### src/rtl/mem_port_arbiter.sv
// Round-robin arbiter for two requesters sharing the 256x128 data memory.
// Serialises one memory operation at a time and times completion with a fixed-latency counter.
module mem_port_arbiter #(
    parameter int unsigned ADDR_W  = 8,
    parameter int unsigned LINE_W  = 128,
    parameter int unsigned WORD_W  = 32,
    parameter int unsigned MEM_LAT = 1
) (
    input  logic              clk,
    input  logic              reset,
    input  logic              p0_req,
    input  logic [ADDR_W-1:0] p0_addr,
    output logic              p0_done,
    input  logic              p1_req,
    input  logic              p1_we,
    input  logic [ADDR_W-1:0] p1_addr,
    input  logic [1:0]        p1_word_id,
    input  logic [WORD_W-1:0] p1_wdata,
    output logic              p1_done,
    output logic [LINE_W-1:0] resp_rdata,
    output logic              busy,
    output logic              mem_r_req_out,
    output logic              mem_w_req_out,
    output logic              mem_wr_en_out,
    output logic [ADDR_W-1:0] mem_addr_out,
    output logic [1:0]        mem_word_id_out,
    output logic [WORD_W-1:0] mem_wr_data_out,
    input  logic [LINE_W-1:0] mem_rdata_in
);

    localparam int unsigned CNT_W = 4;

    typedef enum logic [1:0] {IDLE, ISSUE, WAIT, DONE} state_t;

    state_t             state, state_next;
    logic               last_gnt, last_gnt_next;
    logic               gnt, gnt_next;
    logic               we, we_next;
    logic [CNT_W-1:0]   cnt, cnt_next;

    logic               p0_done_next, p1_done_next, busy_next;
    logic               mem_r_req_next, mem_w_req_next, mem_wr_en_next;
    logic [ADDR_W-1:0]  mem_addr_next;
    logic [1:0]         mem_word_id_next;
    logic [WORD_W-1:0]  mem_wr_data_next;
    logic [LINE_W-1:0]  resp_rdata_next;

    logic               any_req;
    logic               gnt_sel;
    logic               we_sel;

    // On a tie the port that did not win last time is granted
    assign any_req = p0_req | p1_req;
    assign gnt_sel = (p0_req && p1_req) ? ~last_gnt : p1_req;
    assign we_sel  = gnt_sel & p1_we;

    // State and output registers
    always_ff @(posedge clk) begin
        if (reset) begin
            state           <= IDLE;
            last_gnt        <= 1'b1;
            gnt             <= 1'b0;
            we              <= 1'b0;
            cnt             <= '0;
            p0_done         <= 1'b0;
            p1_done         <= 1'b0;
            busy            <= 1'b0;
            mem_r_req_out   <= 1'b0;
            mem_w_req_out   <= 1'b0;
            mem_wr_en_out   <= 1'b0;
            mem_addr_out    <= '0;
            mem_word_id_out <= '0;
            mem_wr_data_out <= '0;
            resp_rdata      <= '0;
        end else begin
            state           <= state_next;
            last_gnt        <= last_gnt_next;
            gnt             <= gnt_next;
            we              <= we_next;
            cnt             <= cnt_next;
            p0_done         <= p0_done_next;
            p1_done         <= p1_done_next;
            busy            <= busy_next;
            mem_r_req_out   <= mem_r_req_next;
            mem_w_req_out   <= mem_w_req_next;
            mem_wr_en_out   <= mem_wr_en_next;
            mem_addr_out    <= mem_addr_next;
            mem_word_id_out <= mem_word_id_next;
            mem_wr_data_out <= mem_wr_data_next;
            resp_rdata      <= resp_rdata_next;
        end
    end

    // Next-state logic
    always_comb begin
        state_next = state;
        case (state)
            IDLE:  if (any_req) state_next = ISSUE;
            ISSUE: state_next = WAIT;
            WAIT:  if (cnt == CNT_W'(1)) state_next = DONE;
            DONE:  state_next = IDLE;
            default: state_next = IDLE;
        endcase
    end

    // Output and datapath next values; memory payload is latched at grant so it is live in ISSUE
    always_comb begin
        last_gnt_next    = last_gnt;
        gnt_next         = gnt;
        we_next          = we;
        cnt_next         = cnt;
        p0_done_next     = 1'b0;
        p1_done_next     = 1'b0;
        busy_next        = (state_next != IDLE);
        mem_r_req_next   = 1'b0;
        mem_w_req_next   = 1'b0;
        mem_wr_en_next   = mem_wr_en_out;
        mem_addr_next    = mem_addr_out;
        mem_word_id_next = mem_word_id_out;
        mem_wr_data_next = mem_wr_data_out;
        resp_rdata_next  = resp_rdata;
        case (state)
            IDLE: begin
                if (any_req) begin
                    gnt_next         = gnt_sel;
                    last_gnt_next    = gnt_sel;
                    we_next          = we_sel;
                    mem_r_req_next   = ~we_sel;
                    mem_w_req_next   = we_sel;
                    mem_wr_en_next   = we_sel;
                    mem_addr_next    = gnt_sel ? p1_addr : p0_addr;
                    mem_word_id_next = gnt_sel ? p1_word_id : 2'd0;
                    mem_wr_data_next = gnt_sel ? p1_wdata : '0;
                end
            end
            ISSUE: cnt_next = CNT_W'(MEM_LAT);
            WAIT: begin
                cnt_next = cnt - CNT_W'(1);
                if (cnt == CNT_W'(1)) begin
                    resp_rdata_next = we ? '0 : mem_rdata_in;
                    p0_done_next    = ~gnt;
                    p1_done_next    = gnt;
                end
            end
            default: ;
        endcase
    end

endmodule

### config.mk
export PLATFORM = asap7
export DESIGN_NAME = mem_port_arbiter
export DESIGN_NICKNAME = d
export VERILOG_FILES = /design/src/rtl/mem_port_arbiter.sv
export SDC_FILE = /design/constraint.sdc
export NUM_CORES = 1
export LEC_CHECK = 0
export BUFFER_PORTS_ARGS = -buffer_cell BUFx4_ASAP7_75t_R
export CAP_MARGIN = 20
export CORE_ASPECT_RATIO = 1.4
export CORE_MARGIN = 1.2
export CORE_UTILIZATION = 45
export CORNER = TC
export CTS_CLUSTER_DIAMETER = 20
export CTS_CLUSTER_SIZE = 24
export DETAILED_ROUTE_END_ITERATION = 7
export PLACE_DENSITY = 0.8
export SYNTH_ARGS = -nofsm -noshare
export SYNTH_HDL_FRONTEND = slang
export SYNTH_SLANG_ARGS = --single-unit
### constraint.sdc
# times in ps, capacitances in fF
create_clock -name clk -period 410 [get_ports clk]
set_clock_uncertainty 15 [all_clocks]
set_input_delay 61.5 -clock clk [delete_from_list [all_inputs] [get_ports clk]]
set_output_delay 61.5 -clock clk [all_outputs]
set_load 5 [all_outputs]
==> results.sh, run 1 <==
export IMPL_synth_fp_nets=1122
export IMPL_grt_pass1_vias=8733
export IMPL_tightest_slew_ps=173
export IMPL_grt_use_total=0.102
export IMPL_io_pins=359
export IMPL_dp_hpwl_mm=2.12
export IMPL_area_delta_synth_final_pct=39.9
export IMPL_synth_cells=939
export IMPL_numCtsBuffers=17
export IMPL_ys_ff_latch=184
export IMPL_crit_path_start_kind="register"
export IMPL_multi_input_area_sq_um=46.9
export IMPL_rr_endpoint="resp_rdata[89]$_SDFFE_PP0P_"
export IMPL_synthDistinctLibCells=21
export IMPL_die_h_um=21.4
export IMPL_r2r_start="state[0]$_SDFF_PP0_"
export IMPL_critical_path_top_delay_family="simple AND/OR/NAND/NOR gates"
export IMPL_firstDrtPassIters=6
export IMPL_fp_dieW_um=15.9
export IMPL_avgViaCountPerCell=6.27
export IMPL_synth_warnings=1
export IMPL_grt_ovfl_total=0
export IMPL_timing_final_crit_share=0.848
export IMPL_cp_endpoint="resp_rdata[89]$_SDFFE_PP0P_"
export IMPL_rows=69
export IMPL_synth_area_leaders="DFFHQNx1, OA21x2, AND3x1"
export IMPL_ir_drop_mv=3.54
export IMPL_wirelength_mm=2.96
export IMPL_root_buffer="BUFx4"
export IMPL_min_delay_start="mem_rdata_in[120]"
export IMPL_drc=0
export IMPL_nets=1504
export IMPL_core_area_sq_um=252
export IMPL_dieArea_sq_um=341
export IMPL_p_per_area_nw_per_um2=8320
export IMPL_syn_avg_cell_area_sq_um=0.123
export IMPL_antenna_cells=0
export IMPL_fin_cells=1472
export IMPL_finalMaxSlewViolations=0
export IMPL_seq_area_frac_synth=0.464
export IMPL_clk_pin_slew_worst_paths_ps=18
export IMPL_grt_setup_unrepaired="no"
export IMPL_crit_chain="AND2x2, AND5x2, BUFx6f, AND3x1, OA21x2"
export IMPL_ys_flop_type="DFFHQNx1"
export IMPL_setup_violations=0
export IMPL_post_place_ws_ps=74.6
export IMPL_status="finished clean"
export IMPL_finalHoldViolCount=0
export IMPL_n_fill_cell=1258
export IMPL_drive_gt1_frac=0.481
export IMPL_port_buffers=358
export IMPL_power_internal_mw=0.973
export IMPL_switching_share=0.277
export IMPL_path_max_fanout=78
export IMPL_min_period_ps=348
export IMPL_critPathMaxStageDelay_ps=88
export IMPL_layout_common_cells="BUFx4, INVx1, DFFHQNx1, OA21x2, AND3x1"
export IMPL_cp_required_ps=466
export IMPL_power_mw=1.35
export IMPL_seqPwrFrac=0.445
export IMPL_layout_setup_ws_ps=62.2
export IMPL_combPwrFrac=0.209
export IMPL_hold_path_class="input pin to register"
export IMPL_critPathArrivalTime_ps=403
export IMPL_gp_congestion=0.548
export IMPL_async_flop_share=0
export IMPL_wl_per_cell_um=2.01
export IMPL_drtIter0Drc=239
export IMPL_reg2reg_depth=5
export IMPL_p_sw_mw=0.372
export IMPL_grt_max_degree=79
export IMPL_synth_top_cell_by_area="DFFHQNx1"
export IMPL_clock_latency_ps=85
export IMPL_grt_first_pass_wirelength_mm=4.48
export IMPL_ff2ff_setup_slack_ps=62
export IMPL_critPathSlowestCell="DFFHQNx1"
export IMPL_path_buf_inv=1
export IMPL_max_cap_viol_count=0
export IMPL_vias=9235
export IMPL_endpoint_kind="register"
export IMPL_cts_tree="done"
export IMPL_finalSetupTns_ps=0
export IMPL_dp_cells=1369
export IMPL_cts_max_level=4
export IMPL_seqCellArea_sq_um=53.7
export IMPL_cp_startpoint="state[0]$_SDFF_PP0_"
export IMPL_synth_area_sq_um=116
export IMPL_leakagePower_nw=180
export IMPL_post_cts_resized=0
export IMPL_relSlewSlack=0.458
export IMPL_fmax_mhz=2880
export IMPL_mostFrequentLayoutCell="BUFx4"
export IMPL_crit_cells=5
export IMPL_clockBufferDepth=2
export IMPL_crit_type="register to register"
export IMPL_drtAntennaViolNets=0
export IMPL_synth_top_area_frac=0.464
export IMPL_initial_core_util=0.460
export IMPL_clock_power_share=0.346
export IMPL_cts_sinks=184
## worst register-to-register path: cells and delay by family, from the launching register on
family	cells	stage delay, ps
AO/OA/AOI/OAI	1	22
buffers and inverters	1	53
flip-flops	1	88
AND/OR/NAND/NOR	3	157
## stage by stage
step | cell area, sq um | util | hold WS [ps]
after CTS | 159 | 0.634 | 1.64
after detailed placement | 151 | 0.599 | 40.0
after global routing | 162 | 0.643 | 0.0208
after global placement | 151 | 0.599 | 38.6
after floorplan | 116 | - | 38.0
final | 162 | 0.643 | 5.41
## metal layers
metal / vias up / track usage / routed length, um / part of all wire
M1: 3755 / - / - / -
M2: 4632 / 0.218 / 1030 / 0.35
M3: 657 / 0.178 / 1240 / 0.42
M4: 187 / 0.0672 / 484 / 0.16
M5: 4 / 0.0469 / 204 / 0.069
M6: 0 / 0 / 0 / 0
M7: - / 0 / 0 / 0
## how the worst min path moves through the flow
| stage | endpoint | slack, ps | cells past startpoint |
|---|---|---|---|
| 2_1_floorplan | p0_done$_SDFF_PP0_ | 38 | 1 |
| 3_3_place_gp | p0_done$_SDFF_PP0_ | 39 | 1 |
| 3_5_place_dp | p0_done$_SDFF_PP0_ | 40 | 1 |
| 4_1_cts | resp_rdata[15]$_SDFFE_PP0P_ | 2 | 3 |
| 5_1_grt | resp_rdata[67]$_SDFFE_PP0P_ | 0.02 | 3 |
| 6_report | resp_rdata[120]$_SDFFE_PP0P_ | 5 | 3 |
## repair_timing
item / CTS / global route
setup buffers: 0 / 0
hold buffers: 38 / 33
hold endpoints to repair: 38 / 33
endpoints found under the setup margin: 0 / 0
## flip-flops by register name, summed over array words and instances (netlist names), 2 cells and up
| name | count |
|---|---|
| cnt | 4 |
| mem_wr_data_out | 32 |
| state | 2 |
| resp_rdata | 128 |
| mem_word_id_out | 2 |
| mem_addr_out | 8 |
## logic make-up after synthesis
group                     synth area share
AOI/OAI and AO/OA                    0.181
xor gates and xnor gates           0.00277
buffers and inverters                0.130
DFF                                  0.464
and+or+nand+nor                      0.222
## power groups by stage
| stage | logic, mW | clock network (mW) | registers (mW) |
|---|---|---|---|
| 2_1_floorplan | 0.192 | 0 | 0.610 |
| 3_3_place_gp | 0.269 | 0 | 0.619 |
| 3_5_place_dp | 0.270 | 0 | 0.619 |
| 4_1_cts | 0.277 | 0.471 | 0.600 |
| 5_1_grt | 0.293 | 0.486 | 0.600 |
| 6_report | 0.281 | 0.465 | 0.599 |
## cell usage after synthesis, types with 2 or more instances
master,number
AO32x1,35
AND2x2,14
OR3x1,5
OA21x2,149
BUFx2,49
AO21x1,11
BUFx6f,11
OA211x2,3
NOR2x1,132
AND3x1,133
INVx1,187
OAI21x1,2
BUFx4f,13
AND4x1,5
DFFHQNx1,184
## final cells by class
type | instances | area share
tap | 138 | 0.0249
inverter | 188 | 0.0513
timing repair buffer | 437 | 0.265
sequential | 184 | 0.332
multi-input combinational | 493 | 0.290
clock buffer | 24 | 0.0297
clock inverter | 8 | 0.00658
Power figures use the tool's default switching activity.
==> run 2, diff against run 1 <==
Settings changed: PLACE_DENSITY 0.8 to 0.83.
Clock period 410 ps to 300 ps, I/O delays scaled along.
==> run 2 against run 1 <==
Critical path depth fell by 3; die area unchanged; core utilization grew 5.3 points; flip-flop and latch count did not move; clock power rose by 42%; wire length rose by 12%.
==> results.sh, run 2 (same netlist as run 1, synthesis figures left out) <==
export IMPL_cts_sinks=184
export IMPL_n_fill_cell=1025
export IMPL_drive_gt1_frac=0.538
export IMPL_endpoint_kind="output port"
export IMPL_tightest_slew_ps=190
export IMPL_ir_drop_mv=4.15
export IMPL_grt_first_pass_wirelength_mm=5.05
export IMPL_crit_type="register to output port"
export IMPL_biggestRegsByFlops="resp_rdata (128), mem_wr_data_out (32), mem_addr_out (8)"
export IMPL_grt_max_degree=87
export IMPL_regMostFlops="resp_rdata"
export IMPL_cts_tree="done"
export IMPL_clk_pin_slew_worst_paths_ps=20
export IMPL_route_m4_wl_um=512
export IMPL_gp_congestion=0.563
export IMPL_grt_pass1_vias=9849
export IMPL_fmax_mhz=3490
export IMPL_root_buffer="BUFx4"
export IMPL_wirelength_mm=3.30
export IMPL_critPathArrivalTime_ps=227
export IMPL_finalSetupTns_ps=0
export IMPL_route_m3_wl_mm=1.55
export IMPL_drtIter0Drc=167
export IMPL_final_core_util=0.696
export IMPL_largest_reg_flops=128
export IMPL_drtAntennaViolNets=0
export IMPL_postCtsSetupRepairBufs=0
export IMPL_status="finished clean"
export IMPL_timing_final_crit_share=0.956
export IMPL_avgViaCountPerCell=6.29
export IMPL_initial_core_util=0.460
export IMPL_path_max_fanout=6
export IMPL_whs_ps=4.39
export IMPL_p_per_area_nw_per_um2=11000
export IMPL_grt_ovfl_total=0
export IMPL_port_buffers=358
export IMPL_finalHoldViolCount=0
export IMPL_clockBufferDepth=2
export IMPL_layout_common_cells="BUFx4, BUFx2, INVx1, DFFHQNx1, OA21x2"
export IMPL_die_h_um=21.4
export IMPL_hold_path_class="input pin to register"
export IMPL_seqCellArea_sq_um=53.7
export IMPL_m2Wirelength_mm=1.10
export IMPL_firstDrtPassIters=4
export IMPL_area_delta_synth_final_pct=51.5
export IMPL_power_mw=1.92
export IMPL_io_pins=359
export IMPL_hold_depth=3
export IMPL_mostFrequentLayoutCell="BUFx4"
export IMPL_grt_use_total=0.115
export IMPL_leakagePower_nw=195
export IMPL_max_cap_viol_count=0
export IMPL_dieArea_sq_um=341
export IMPL_wl_per_cell_um=2.02
export IMPL_multi_input_area_sq_um=46.9
export IMPL_reg2reg_depth=5
export IMPL_drc=0
export IMPL_cp_required_ps=240
export IMPL_setup_violations=0
export IMPL_grt_setup_unrepaired="no"
export IMPL_antenna_cells=0
export IMPL_finalMaxSlewViolations=0
export IMPL_core_area_sq_um=252
export IMPL_crit_path_start_kind="register"
export IMPL_clock_latency_ps=87
export IMPL_cts_max_level=4
export IMPL_numCtsBuffers=17
export IMPL_vias=10300
export IMPL_relSlewSlack=0.405
export IMPL_fp_dieW_um=15.9
export IMPL_nets=1670
export IMPL_rows=69
export IMPL_dp_hpwl_mm=2.16
export IMPL_min_period_ps=287
-- run 2: cell types whose count changed in the layout (fill, tap and decap cells not counted), sizes merged --
cell / previous run / this run
BUF: 461 / 627
-- run 2: through the flow --
step	instance area, sq um	worst slack (ps)	std cells
global placement	153	23.5	1384
global route	175	5.75	1638
CTS	175	13.1	1633
floorplan	116	33.4	939
detailed placement	153	19.6	1384
finish	175	13.2	1638
-- run 2: routing by layer --
metal  part of all wire  global-route usage
M7                    0                   0
M3                 0.47               0.226
M2                 0.33               0.235
M4                 0.15              0.0647
M5                0.044              0.0365
M6                    0                   0
-- run 2: path summary, 6_finish.rpt --
kind	start	slack, ps	to
worst min-delay path	p1_req	4	mem_r_req_out$_SDFF_PP0_
worst max register to register	cnt[2]$_SDFFE_PP0P_	14	resp_rdata[75]$_SDFFE_PP0P_
worst max-delay path	we$_SDFFE_PP0P_	13	mem_wr_en_out
worst min register to register	gnt$_SDFFE_PP0P_	39	p0_done$_SDFF_PP0_
-- run 2: report_power, final --
part           total (mW)  leakage [nW]  internal (mW)  switching (mW)
Sequential          0.809          40.6          0.788          0.0210
Combinational       0.454           146          0.235           0.219
Clock               0.660          8.65          0.368           0.292
-- run 2: layout make-up --
class,instances,area share
clock buffers,24,0.0289
clock inverters,8,0.00599
inverters,188,0.0474
multi-input cells,493,0.268
flip-flops and latches,184,0.307
well taps,138,0.0230
repair buffers,603,0.320
-- run 2: critical path, cell delays in order, from the launching register on --
cell	delay [ps]
DFFHQNx3	84
INVx1	21
BUFx4	34
-- run 2: repair_timing --
| action | 4_1_cts | 5_1_grt |
|---|---|---|
| hold buffers | 217 | 5 |
| gates resized for setup | 0 | 0 |
| endpoints found under the hold margin | 179 | 5 |
==> run 3, diff against run 2 <==
Clock period 300 ps to 250 ps, I/O delays scaled along.
==> run 3 against run 2 <==
Critical endpoint is now resp_rdata[123]$_SDFFE_PP0P_; global-route usage grew 1.7 points; the run now ends with setup timing unresolved; sequential power grew 20%; critical path type is now register to register; cell count grew 20%.
==> results.sh, run 3 (same netlist as run 1, synthesis figures left out) <==
export IMPL_initial_core_util=0.460
export IMPL_clock_latency_ps=86
export IMPL_status="complete, but fails checks"
export IMPL_crit_path_start_kind="register"
export IMPL_area_delta_synth_final_pct=80.6
export IMPL_cts_tree="done"
export IMPL_reg2reg_depth=7
export IMPL_tightest_slew_ps=110
export IMPL_rows=69
export IMPL_wl_per_cell_um=2.47
export IMPL_drc=0
export IMPL_avgViaCountPerCell=6.64
export IMPL_path_max_fanout=8
export IMPL_cts_max_level=4
export IMPL_drtAntennaViolNets=0
export IMPL_min_delay_start="p1_wdata[23]"
export IMPL_numCtsBuffers=17
export IMPL_whs_ps=4.24
export IMPL_finalHoldViolCount=0
export IMPL_nets=1997
export IMPL_endpoint_kind="register"
export IMPL_cts_sinks=184
export IMPL_setup_violations=149
export IMPL_grt_setup_unrepaired="yes"
export IMPL_grt_first_pass_wirelength_mm=5.73
export IMPL_io_pins=359
export IMPL_cp_common_cell="BUFx12f"
export IMPL_fmax_mhz=3660
export IMPL_drtIter0Drc=283
export IMPL_biggestRegsByFlops="resp_rdata (128), mem_wr_data_out (32), mem_addr_out (8)"
export IMPL_dieArea_sq_um=341
export IMPL_hold_path_end="mem_wr_data_out[23]$_SDFFE_PP0P_"
export IMPL_dp_hpwl_mm=2.26
export IMPL_port_buffers=358
export IMPL_root_buffer="BUFx4"
export IMPL_layout_setup_ws_ps=-23.2
export IMPL_antenna_cells=0
export IMPL_gp_congestion=0.550
export IMPL_n_fill_cell=688
export IMPL_critical_path_top_delay_family="simple AND/OR/NAND/NOR gates"
export IMPL_die_h_um=21.4
export IMPL_timing_final_crit_share=1.09
export IMPL_rr_endpoint="resp_rdata[123]$_SDFFE_PP0P_"
export IMPL_cp_startpoint="cnt[2]$_SDFFE_PP0P_"
export IMPL_r2r_start="cnt[2]$_SDFFE_PP0P_"
export IMPL_grt_pass1_vias=11100
export IMPL_critPathArrivalTime_ps=329
export IMPL_grt_use_total=0.131
export IMPL_layout_common_cells="BUFx2, BUFx4, INVx1, DFFHQNx1, OA21x2"
export IMPL_crit_chain="AND2x2, AND5x2, BUFx6f, BUFx12f, BUFx12f, AND3x1, OA21x2"
export IMPL_hold_path_class="input pin to register"
export IMPL_p_per_area_nw_per_um2=11900
export IMPL_largest_reg_flops=128
export IMPL_relSlewSlack=0.656
export IMPL_final_core_util=0.830
export IMPL_ff2ff_setup_slack_ps=-23
export IMPL_core_area_sq_um=252
export IMPL_clockBufferDepth=2
export IMPL_mostFrequentLayoutCell="BUFx2"
export IMPL_critPathSlowestCell="DFFHQNx1"
export IMPL_hold_depth=4
export IMPL_fp_dieW_um=15.9
export IMPL_grt_max_degree=58
export IMPL_path_buf_inv=3
export IMPL_ir_drop_mv=6.70
export IMPL_min_period_ps=273
export IMPL_drive_gt1_frac=0.624
export IMPL_wirelength_mm=4.86
export IMPL_firstDrtPassIters=4
export IMPL_cp_required_ps=306
export IMPL_finalMaxSlewViolations=0
export IMPL_grt_ovfl_total=0
export IMPL_clk_pin_slew_worst_paths_ps=20
export IMPL_leakagePower_nw=260
export IMPL_critPathMaxStageDelay_ps=56
export IMPL_crit_type="register to register"
export IMPL_vias=13100
export IMPL_violations="setup timing"
export IMPL_max_cap_viol_count=0
export IMPL_regMostFlops="resp_rdata"
==> run 3: changes by cell type in the layout (fill, tap and decap cells not counted), moves of 2 or more <==
cell	previous run	this run
BUFx4	359	353
BUFx2	224	396
NOR2x2	0	4
AND2x4	0	2
NOR2x1	132	128
BUFx3	8	101
AND2x2	14	12
BUFx4f	2	14
BUFx6f	11	33
BUFx24	4	2
INVx3	2	4
INVx1	186	184
BUFx12f	0	34
==> run 3: repair_timing <==
action,in CTS,in global routing
setup buffers,20,81
endpoints found under the hold margin,178,57
pin swaps,14,63
endpoints found under the setup margin,165,231
resized for setup,49,95
gates cloned,8,15
hold buffers,297,97
==> run 3: final cells by class <==
type | instances | area [sq um] | share of cell area
multi-input combinational | 493 | 47.3 | 0.226
sequential | 184 | 53.7 | 0.257
inverter | 188 | 8.37 | 0.0401
timing repair buffer | 930 | 89.4 | 0.428
clock inverter | 9 | 1.30 | 0.00621
tap | 138 | 4.02 | 0.0193
clock buffer | 23 | 4.80 | 0.0230
==> run 3: worst min-delay path, cell delays in order <==
cell and delay (ps):
BUFx2 15, BUFx4 24, BUFx2 18, AO32x1 24
==> run 3: how the worst max path moves through the flow <==
stage | end | slack [ps] | cells after the start
3_5_place_dp | resp_rdata[10]$_SDFFE_PP0P_ | -12 | 6
4_1_cts | mem_wr_en_out | -15 | 3
6_report | resp_rdata[123]$_SDFFE_PP0P_ | -23 | 7
3_3_place_gp | resp_rdata[47]$_SDFFE_PP0P_ | -11 | 6
5_1_grt | resp_rdata[123]$_SDFFE_PP0P_ | -26 | 7
2_1_floorplan | resp_rdata[74]$_SDFFE_PP0P_ | -14 | 6
==> run 3: layer usage <==
layer / global-route usage / wire length [um] / vias to the layer above
M2: 0.255 / 1370 / 6687
M6: 0 / 0 / 0
M1: - / - / 4741
M4: 0.0725 / 776 / 241
M7: 0 / 0 / -
M5: 0.0434 / 222 / 0
M3: 0.271 / 2490 / 1382
==> run 3: stage by stage <==
stage               setup TNS (ps)  power, mW  cell area (sq um)  std cells  worst slack, ps
detailed placement           -1263       1.49                155       1416            -12.0
global placement             -1055       1.49                155       1416            -10.7
finish                       -1675       2.48                209       1965            -23.2
CTS                           -583       2.36                189       1773            -15.3
global route                 -2542       2.52                209       1965            -26.5
floorplan                    -1117       1.32                116        939            -13.8
==> run 3: power breakdown <==
group          switching [mW]  leakage, nW  internal (mW)
registers              0.0250         40.6          0.945
logic                   0.325          211          0.403
clock network           0.360         8.29          0.421
total                   0.710          260           1.77
